**config.mk**
```make
export PLATFORM = asap7
export DESIGN_NAME = logic_op_pipe
export DESIGN_NICKNAME = d
export VERILOG_FILES = /design/src/rtl/logic_op_pipe.sv
export SDC_FILE = /design/constraint.sdc
export NUM_CORES = 1
export LEC_CHECK = 0
export CAP_MARGIN = 20
export CORE_UTILIZATION = 54
export CORNER = TC
export CTS_BUF_LIST = BUFx4_ASAP7_75t_R
export CTS_CLUSTER_SIZE = 8
export DETAILED_ROUTE_END_ITERATION = 12
export DONT_BUFFER_PORTS = 1
export GPL_TIMING_DRIVEN = 0
export PLACE_DENSITY = 0.8
export SLEW_MARGIN = 5
export SYNTH_ARGS = -nofsm -noshare
export SYNTH_HDL_FRONTEND = slang
export SYNTH_SLANG_ARGS = --single-unit
```
**constraint.sdc**
```tcl
# times in ps, capacitances in fF
create_clock -name clk -period 570 [get_ports clk]
set_input_delay 57 -clock clk [delete_from_list [all_inputs] [get_ports clk]]
set_output_delay 57 -clock clk [all_outputs]
set_load 0.5 [all_outputs]
```
**src/rtl/logic_op_pipe.sv**
```systemverilog
// +----------------------------------------------------------------------------+
// | logic_op_pipe: selectable AND/OR/XOR/NAND on two operands, carried through |
// | a STAGES-deep valid/ready pipe with bubble collapse, zero flag, counter.   |
// | Revision: 1.0                                                              |
// +----------------------------------------------------------------------------+
`default_nettype none

module logic_op_pipe #(
  parameter int WIDTH  = 8,
  parameter int STAGES = 2,
  parameter int CNT_W  = 16
) (
  input  logic             clk,
  input  logic             rst_n,
  input  logic             in_valid,
  output logic             in_ready,
  input  logic [WIDTH-1:0] a,
  input  logic [WIDTH-1:0] b,
  input  logic [1:0]       op,
  output logic             out_valid,
  input  logic             out_ready,
  output logic [WIDTH-1:0] q,
  output logic             q_zero,
  input  logic             cnt_clr,
  output logic [CNT_W-1:0] result_cnt
);

  localparam logic [1:0] OP_AND  = 2'b00;
  localparam logic [1:0] OP_OR   = 2'b01;
  localparam logic [1:0] OP_XOR  = 2'b10;
  localparam logic [1:0] OP_NAND = 2'b11;

  logic [WIDTH-1:0] op_res;
  logic [WIDTH-1:0] dat [STAGES];
  logic [STAGES-1:0] vld;
  logic [STAGES-1:0] can_load;
  logic [CNT_W-1:0] cnt_q;
  logic [CNT_W-1:0] cnt_d;

  always_comb begin
    op_res = '0;
    case (op)
      OP_AND:  op_res = a & b;
      OP_OR:   op_res = a | b;
      OP_XOR:  op_res = a ^ b;
      OP_NAND: op_res = ~(a & b);
      default: op_res = '0;
    endcase
  end

  // Flattened ready chain: stage k can load unless it and every stage after it
  // are full while downstream is stalled.
  genvar k;
  generate
    for (k = 0; k < STAGES; k++) begin : g_stage
      logic [WIDTH-1:0] data_q;
      logic             v_q;
      logic [WIDTH-1:0] d_in;
      logic             v_in;

      assign can_load[k] = out_ready | ~(&vld[STAGES-1:k]);

      if (k == 0) begin : g_first
        assign d_in = op_res;
        assign v_in = in_valid & can_load[0];
      end else begin : g_next
        assign d_in = dat[k-1];
        assign v_in = vld[k-1];
      end

      always_ff @(posedge clk or negedge rst_n) begin
        if (!rst_n) begin
          v_q    <= 1'b0;
          data_q <= '0;
        end else if (can_load[k]) begin
          v_q <= v_in;
          if (v_in) begin
            data_q <= d_in;
          end
        end
      end

      assign dat[k] = data_q;
      assign vld[k] = v_q;
    end
  endgenerate

  assign in_ready  = can_load[0];
  assign out_valid = vld[STAGES-1];
  assign q         = dat[STAGES-1];
  assign q_zero    = ~|dat[STAGES-1];

  always_comb begin
    cnt_d = cnt_q;
    if (cnt_clr) begin
      cnt_d = '0;
    end else if (out_valid && out_ready && (cnt_q != {CNT_W{1'b1}})) begin
      cnt_d = cnt_q + 1'b1;
    end
  end

  always_ff @(posedge clk or negedge rst_n) begin
    if (!rst_n) begin
      cnt_q <= '0;
    end else begin
      cnt_q <= cnt_d;
    end
  end

  assign result_cnt = cnt_q;

endmodule

`default_nettype wire

```
==> results_dict.tcl, run 1 <==
set metrics [dict create \
    clkTransAtPathRegs_ps 20 \
    end_kind "flip-flop" \
    worst_pin_slew_ps 146.5 \
    diodes 0 \
    ys_ff_latch 34 \
    drt-wirelength-per-cell_um 1.546 \
    grt_max_degree 35 \
    hold_end "g_stage[0].v_q$_DFFE_PN0P_" \
    first_global_vias 1723 \
    post-route-period-util 0.4952 \
    gp_congestion 0.5244 \
    place_area_um2 31.08 \
    reg2reg_from "result_cnt[6]$_DFFE_PN0P_" \
    viasPerCell 6.348 \
    cts_buffers 5 \
    finalClockSkew_ps 3.683 \
    hold_class "primary input to flip-flop" \
    synth_ff_type "DFFASRHQNx1" \
    hold_depth 2 \
    drc 0 \
    avgSynthCellArea_um2 0.1359 \
    path_delay_family "simple AND/OR/NAND/NOR gates" \
    fmax_ghz 3.543 \
    worstRegToRegCells 5 \
    hp-start "in_valid" \
    critPathMaxFanout 4 \
    p_leak_nw 20.46 \
    drive_gt1_frac 0.2560 \
    drv_slew 0 \
    r2r-end "result_cnt[10]$_DFFE_PN0P_" \
    cts_setup_buffers 0 \
    grt_usage 0.06987 \
    dieArea_um2 84.93 \
    io-pin-count 50 \
    vias 1917 \
    cts_sinks 34 \
    critPathMostFrequentCell "OR5x1" \
    fin_setup_tns_ps 0 \
    multi_input_area_um2 12.99 \
    cts_tree "done" \
    synthCells 207 \
    gr-total-overflow 0 \
    area_growth_pct 13.84 \
    stdcell_area_um2 32.02 \
    hold_viol 0 \
    antenna_left 0 \
    core_um2 50.42 \
    die_h_um 9.216 \
    required_ps 607 \
    htree_levels 2 \
    dp_hpwl_um 366.3 \
    clockBufferDepth 2 \
    cap_violations 0 \
    syn_area_um2 28.13 \
    fin_nets 273 \
    setup_viol 0 \
    ir_worst_vdd_uv 1063 \
    critPathArrivalTime_ps 320 \
    cts_root_buf "BUFx4" \
    status "completed" \
    num_rows 26 \
    fin_crit_ps 282.2 \
    drt_iter0_markers 26 \
    async_flop_share 1.000 \
    crit_type "flip-flop to flip-flop" \
    port_buffers 0 \
    slowest_delay_ps 74 \
    crit_cells 5 \
    final-seq-area_um2 12.89 \
    path_cells "OR5x1, OR5x1, AO21x2, OAI21x1, AND3x2" \
    grt_first_pass_wirelength_um 762 \
    final_cell_mix "INVx1, DFFASRHQNx1, TIEHIx1" \
    synth_cell_types 25 \
    post_cts_resized 0 \
    rrSetupSlack_ps 288 \
    synth_warnings 1 \
    slowest_stage "DFFASRHQNx1" \
    rsz0062_at_grt "no" \
    wirelength_um 467 \
    pwr_density_cell_mw_per_mm2 4323 \
    nFillCells 296 \
    die_x_um 9.216 \
    relSlewSlack 0.5422 \
    final_common_cell "INVx1" \
    seq_area_frac_synth 0.4583 \
    dr.pass1.iters 3 \
    cp-start-kind "flip-flop" \
    crit_buf_inv 0 \
    start_util 0.5578 \
    clkLatencyLatePin_ps 54 \
]
-- routing by layer --
layer,track usage,wire length (um)
M2,0.1481,165
M3,0.1266,205
M4,0.03709,66
M5,0.03477,29
M6,0,0
M7,0,0
-- worst register-to-register path, stage delays in order (launching register included) --
cell and delay [ps]:
DFFASRHQNx1 74, OR5x1 64, OR5x1 50, AO21x2 32
OAI21x1 15, AND3x2 29
-- sequential cells by signal, summed over array words and instances, names as in the netlist --
register        count
g_stage.v_q         1
q                   8
result_cnt         16
out_valid           1
g_stage.data_q      8
-- cells in the mapped netlist, types with 4 or more instances --
| master | instances | area (um^2) |
|---|---|---|
| INVx1 | 37 | 1.618 |
| DFFASRHQNx1 | 34 | 12.89 |
| OR3x1 | 14 | 1.225 |
| AND3x1 | 12 | 1.050 |
| AO21x1 | 11 | 0.9623 |
| NOR2x1 | 11 | 0.9623 |
| OA211x2 | 11 | 1.283 |
| NAND2x1 | 10 | 0.8748 |
| OAI21x1 | 10 | 1.166 |
| OA21x2 | 9 | 0.9185 |
| BUFx2 | 8 | 0.5832 |
| MAJx2 | 8 | 1.050 |
| AND2x2 | 7 | 0.6124 |
| OR2x2 | 5 | 0.4374 |
| OR5x1 | 4 | 0.4666 |
-- worst max path at each step --
stage / slack [ps] / startpoint / end
3_5_place_dp: 291 / result_cnt[6]$_DFFE_PN0P_ / result_cnt[10]$_DFFE_PN0P_
6_report: 288 / result_cnt[6]$_DFFE_PN0P_ / result_cnt[10]$_DFFE_PN0P_
5_1_grt: 280 / result_cnt[4]$_DFFE_PN0P_ / result_cnt[10]$_DFFE_PN0P_
2_1_floorplan: 301 / result_cnt[6]$_DFFE_PN0P_ / result_cnt[10]$_DFFE_PN0P_
3_3_place_gp: 294 / result_cnt[1]$_DFFE_PN0P_ / result_cnt[3]$_DFFE_PN0P_
4_1_cts: 289 / result_cnt[6]$_DFFE_PN0P_ / result_cnt[10]$_DFFE_PN0P_
-- final cells by class --
type | count | area share
buffer | 8 | 0.01821
clock buffer | 7 | 0.02231
inverter | 37 | 0.05055
multi-input combinational | 127 | 0.4057
sequential | 34 | 0.4025
tap | 52 | 0.04736
tie | 34 | 0.04645
timing repair buffer | 3 | 0.006831
-- logic make-up after synthesis --
logic type               share of synthesized area
AND/OR/NAND/NOR                             0.2229
XOR/XNOR                                   0.03577
flip-flops                                  0.4583
other                                     0.001555
AO/OA/AOI/OAI                               0.1659
buffers and inverters                      0.07828
adder cells (fa/ha/maj)                    0.03733
-- per-stage QoR --
stage,total power (W),util,hold slack [ps],setup WS (ps),cells
2_1_floorplan,0.00009245,-,35.84,301.3,240
3_3_place_gp,0.00009507,0.6165,36.33,293.5,292
3_5_place_dp,0.00009552,0.6165,36.30,291.2,292
4_1_cts,0.0001391,0.6350,1.742,288.6,302
5_1_grt,0.0001430,0.6350,1.294,279.9,302
6_report,0.0001384,0.6350,2.529,287.8,302
-- where the power goes --
group	switching [W]	internal, W	leakage [nW]
registers	0.00000577	0.0000605	5.54
logic	0.0000149	0.0000144	14.1
clock network	0.0000208	0.0000220	0.836
total	0.0000414	0.0000970	20.5
-- repair_timing --
item                       in CTS  in global routing
setup endpoints to repair       0                  0
hold buffers                    3                  0
hold endpoints to repair       36                  0
(Power assumes the default switching activity.)
==> inputs of run 2 (changes only) <==
- clock period: 570 -> 280 ps (I/O delays scaled with it)
==> run 2 against run 1 <==
Against the previous run:
- combinational power grew 120%
- clock power grew 100%
- routed wire length grew 4.1%
- hold slack gained 4.6 ps
- sequential share of layout area shrank 1.5 points
- critical endpoint unchanged
- critical path type unchanged
- global-route usage grew 0.23 points
- first-iteration DRC count grew 15%
==> results_dict.tcl, run 2 (synthesized netlist as in run 1, its figures left out) <==
set metrics [dict create \
    ir_worst_vdd_uv 2118 \
    drc 0 \
    pwr_density_cell_mw_per_mm2 8585 \
    largest_reg_flops 16 \
    dr.pass1.iters 3 \
    rsz0062_at_grt "no" \
    worst_pin_slew_ps 142.4 \
    wirelength_um 486 \
    drive_gt1_frac 0.3057 \
    crit_type "flip-flop to flip-flop" \
    p_leak_nw 22.48 \
    clkTransAtPathRegs_ps 20 \
    antenna_left 0 \
    cts_tree "done" \
    drv_slew 0 \
    core_um2 50.42 \
    fin_crit_ps 274.4 \
    first_global_vias 1785 \
    cap_violations 0 \
    cts_root_buf "BUFx4" \
    end_kind "flip-flop" \
    die_x_um 9.216 \
    start_util 0.5578 \
    cp-start-kind "flip-flop" \
    area_growth_pct 18.20 \
    fin_nets 288 \
    htree_levels 2 \
    fmax_ghz 3.645 \
    finalClockSkew_ps 3.784 \
    required_ps 317 \
    hold_class "primary input to flip-flop" \
    setup_viol 0 \
    final_cell_mix "INVx1, DFFASRHQNx1, TIEHIx1" \
    die_h_um 9.216 \
    hold_viol 0 \
    vias 2016 \
    gp_congestion 0.5244 \
    status "completed" \
    viasPerCell 6.360 \
    dieArea_um2 84.93 \
    grt_usage 0.07214 \
    grt_first_pass_wirelength_um 789 \
    hold-worst-slack_ps 7.132 \
    drt_iter0_markers 30 \
    relSlewSlack 0.5550 \
    final_common_cell "INVx1" \
    grt_max_degree 35 \
    critPathArrivalTime_ps 311 \
    num_rows 26 \
    cts_buffers 5 \
    cts_sinks 34 \
    port_buffers 0 \
    clockBufferDepth 2 \
    clkLatencyLatePin_ps 54 \
    gr-total-overflow 0 \
    dp_hpwl_um 366.3 \
    post-route-period-util 0.9799 \
    drt-wirelength-per-cell_um 1.533 \
    critPathMaxFanout 4 \
    fin_setup_tns_ps 0 \
    diodes 0 \
    io-pin-count 50 \
]
[run 2: worst paths after layout]
check	cells past startpoint	startpoint	slack, ps	end
max	5	result_cnt[7]$_DFFE_PN0P_	6	result_cnt[10]$_DFFE_PN0P_
min	2	b[5]	7	g_stage[0].data_q[5]$_DFFE_PN0P_
max reg2reg	5	result_cnt[7]$_DFFE_PN0P_	6	result_cnt[10]$_DFFE_PN0P_
min reg2reg	1	result_cnt[14]$_DFFE_PN0P_	66	result_cnt[14]$_DFFE_PN0P_
max in group asynchronous	2	rst_n	237	g_stage[0].data_q[0]$_DFFE_PN0P_
min in group asynchronous	2	rst_n	9	result_cnt[13]$_DFFE_PN0P_
[run 2: worst max-delay path: stages, from the launching register on]
cell,delay (ps)
DFFASRHQNx1,71
OR5x1,60
OR5x1,50
AO21x2,32
OAI21x1,14
AND3x2,29
[run 2: area by class of cell]
cell class / instances / area [um^2]
tap: 52 / 1.516
fill: 280 / 17.18
tie: 34 / 1.487
inverter: 37 / 1.618
multi-input combinational: 127 / 13.02
timing repair buffer: 18 / 1.414
sequential: 34 / 12.89
clock buffer: 7 / 0.7144
buffer: 8 / 0.5832
[run 2: per-layer routing]
metal / vias to the layer above / share of wire / wire length [um] / global-route usage
M1: 765 / - / - / -
M2: 1040 / 0.34 / 167 / 0.1547
M3: 176 / 0.44 / 215 / 0.1321
M4: 35 / 0.16 / 76 / 0.03709
M5: 0 / 0.056 / 27 / 0.03328
M6: 0 / 0 / 0 / 0
M7: - / 0 / 0 / 0
[run 2: report_power, final]
part	switching, W	total, W	internal (W)
registers	0.0000111	0.000134	0.000123
clock network	0.0000423	0.0000871	0.0000448
logic	0.0000319	0.0000639	0.0000320
[run 2: through the flow]
step,util,power [W],setup slack [ps],cell area [um^2],cells
after CTS,0.6501,0.0002853,0.7452,32.78,312
after floorplan,-,0.0001882,11.31,29.57,240
after global placement,0.6165,0.0001935,3.540,31.08,292
after detailed placement,0.6165,0.0001944,1.166,31.08,292
final,0.6593,0.0002854,5.632,33.24,317
after global routing,0.6593,0.0002948,0.06786,33.24,317
[run 2: repair_timing]
action,CTS,global route
resized for setup,0,2
endpoints found under the hold margin,39,0
hold buffers,11,0
setup buffers,2,5
endpoints found under the setup margin,1,4
pin swaps,1,1
==> inputs of run 3 (changes only) <==
- BUFFER_PORTS_ARGS: default -> -buffer_cell BUFx2_ASAP7_75t_R
- DONT_BUFFER_PORTS: 1 -> default
- PLACE_DENSITY: 0.8 -> 0.89
==> run 3 against run 2 <==
Against the previous run:
- setup slack worse by 1.9 ps
- core utilization grew 6.1 points
- final cell count increased by 14%
- via count up 7.5%
==> results_dict.tcl, run 3 (synthesized netlist as in run 1, its figures left out) <==
set metrics [dict create \
    status "completed" \
    reg2reg_from "result_cnt[7]$_DFFE_PN0P_" \
    p_int_w 0.0002052 \
    viasPerCell 6.019 \
    die_h_um 9.216 \
    grt_usage 0.07699 \
    hold_viol 0 \
    vias 2167 \
    diodes 0 \
    first_global_vias 1963 \
    cts_buffers 5 \
    io-pin-count 50 \
    fin_crit_ps 276.3 \
    pwr_density_cell_mw_per_mm2 8262 \
    ir_worst_vdd_uv 2574 \
    path_delay_family "simple AND/OR/NAND/NOR gates" \
    slowest_delay_ps 69 \
    required_ps 316 \
    gr-total-overflow 0 \
    port_buffers 48 \
    final_util 0.7204 \
    hold_depth 3 \
    cap_violations 0 \
    relSlewSlack 0.5217 \
    drt_iter0_markers 46 \
    dieArea_um2 84.93 \
    rrSetupSlack_ps 4 \
    htree_levels 2 \
    cts_sinks 34 \
    clkTransAtPathRegs_ps 21 \
    num_rows 26 \
    drive_gt1_frac 0.4026 \
    r2r-end "result_cnt[10]$_DFFE_PN0P_" \
    core_um2 50.42 \
    grt_max_degree 35 \
    area_growth_pct 29.13 \
    dr.pass1.iters 4 \
    start_util 0.5578 \
    post-route-period-util 0.9868 \
    combPwrFrac 0.265 \
    final_cell_mix "BUFx2, INVx1, DFFASRHQNx1, TIEHIx1, OR3x1" \
    wirelength_um 522 \
    setup_viol 0 \
    end_kind "flip-flop" \
    cts_root_buf "BUFx4" \
    worst_pin_slew_ps 153.1 \
    pwr-share-seq 0.447 \
    hp-start "out_ready" \
    die_x_um 9.216 \
    p_leak_nw 26.40 \
    cp-start-kind "flip-flop" \
    crit_type "flip-flop to flip-flop" \
    p_sw_w 0.00009480 \
    clockBufferDepth 2 \
    antenna_left 0 \
    cts_tree "done" \
    switching_share 0.3159 \
    clock_power_share 0.287 \
    drc 0 \
    drv_slew 0 \
    finalClockSkew_ps 3.378 \
    total_power_w 0.0003001 \
    dp_hpwl_um 401.2 \
    fin_nets 330 \
    drt-wirelength-per-cell_um 1.450 \
    clkLatencyLatePin_ps 54 \
    grt_first_pass_wirelength_um 852 \
    slowest_stage "DFFASRHQNx1" \
    fmax_ghz 3.619 \
    path_cells "OR5x1, OR5x1, AO21x2, OAI21x1, AND3x2" \
    critPathMaxFanout 4 \
    hold_class "primary input to flip-flop" \
    gp_congestion 0.5556 \
    crit_buf_inv 0 \
    hold_end "out_valid$_DFFE_PN0P_" \
    worstRegToRegCells 5 \
    critPathMostFrequentCell "OR5x1" \
    critPathArrivalTime_ps 313 \
    largest_reg_flops 16 \
    final_common_cell "BUFx2" \
]
==> run 3: repair_timing <==
action | CTS | global route
gates cloned | 0 | 0
setup endpoints to repair | 1 | 4
setup buffers | 4 | 3
hold buffers | 5 | 0
hold endpoints to repair | 30 | 0
gates resized for setup | 0 | 2
==> run 3: stage by stage <==
step                TNS [ps]  cell area (um^2)  std cells  hold WS, ps  setup slack [ps]
finish                     0             36.32        360        3.953             3.697
global route         -0.6087             36.32        360        3.034           -0.6087
CTS                        0             36.03        357        2.562            0.6172
detailed placement         0             34.58        340        43.50           0.07405
global placement           0             34.58        340        43.30             4.520
floorplan                  0             29.57        240        6.837             11.31
==> run 3: worst reg2reg max path: stages (launching register included) <==
cell	delay, ps
DFFASRHQNx1	69
OR5x1	63
OR5x1	51
AO21x2	32
OAI21x1	14
AND3x2	30
==> run 3: final cells by class <==
class	instances	area, um^2
clock buffer	6	0.6124
multi-input combinational	127	13.02
fill	259	14.10
tie	34	1.487
inverter	37	1.618
clock inverter	2	0.1166
timing repair buffer	60	4.476
tap	52	1.516
buffer	8	0.5832
sequential	34	12.89
==> run 3: worst max-delay path by stage <==
stage | start | end | slack, ps | cells after the start
2_1_floorplan | result_cnt[6]$_DFFE_PN0P_ | result_cnt[10]$_DFFE_PN0P_ | 11 | 5
3_3_place_gp | result_cnt[6]$_DFFE_PN0P_ | result_cnt[10]$_DFFE_PN0P_ | 5 | 5
3_5_place_dp | result_cnt[6]$_DFFE_PN0P_ | result_cnt[10]$_DFFE_PN0P_ | 0.07 | 5
4_1_cts | result_cnt[7]$_DFFE_PN0P_ | result_cnt[10]$_DFFE_PN0P_ | 0.6 | 5
5_1_grt | result_cnt[7]$_DFFE_PN0P_ | result_cnt[10]$_DFFE_PN0P_ | -0.6 | 5
6_report | result_cnt[7]$_DFFE_PN0P_ | result_cnt[10]$_DFFE_PN0P_ | 4 | 5
==> run 3: power groups by stage <==
stage                clock, W  sequential [W]  combinational [W]
detailed placement          0        0.000138          0.0000765
global placement            0        0.000137          0.0000754
finish              0.0000863        0.000134          0.0000797
CTS                 0.0000865        0.000135          0.0000778
floorplan                   0        0.000136          0.0000521
global route        0.0000903        0.000135          0.0000841
==> run 3: routing by layer <==
| metal | routed length, um | share of wire | global-route usage | up-vias |
|---|---|---|---|---|
| M1 | - | - | - | 848 |
| M2 | 177 | 0.34 | 0.1697 | 1127 |
| M3 | 265 | 0.51 | 0.1504 | 164 |
| M4 | 53 | 0.10 | 0.02187 | 28 |
| M5 | 25 | 0.048 | 0.03577 | 0 |
| M6 | 0 | 0 | 0 | 0 |
| M7 | 0 | 0 | 0 | - |
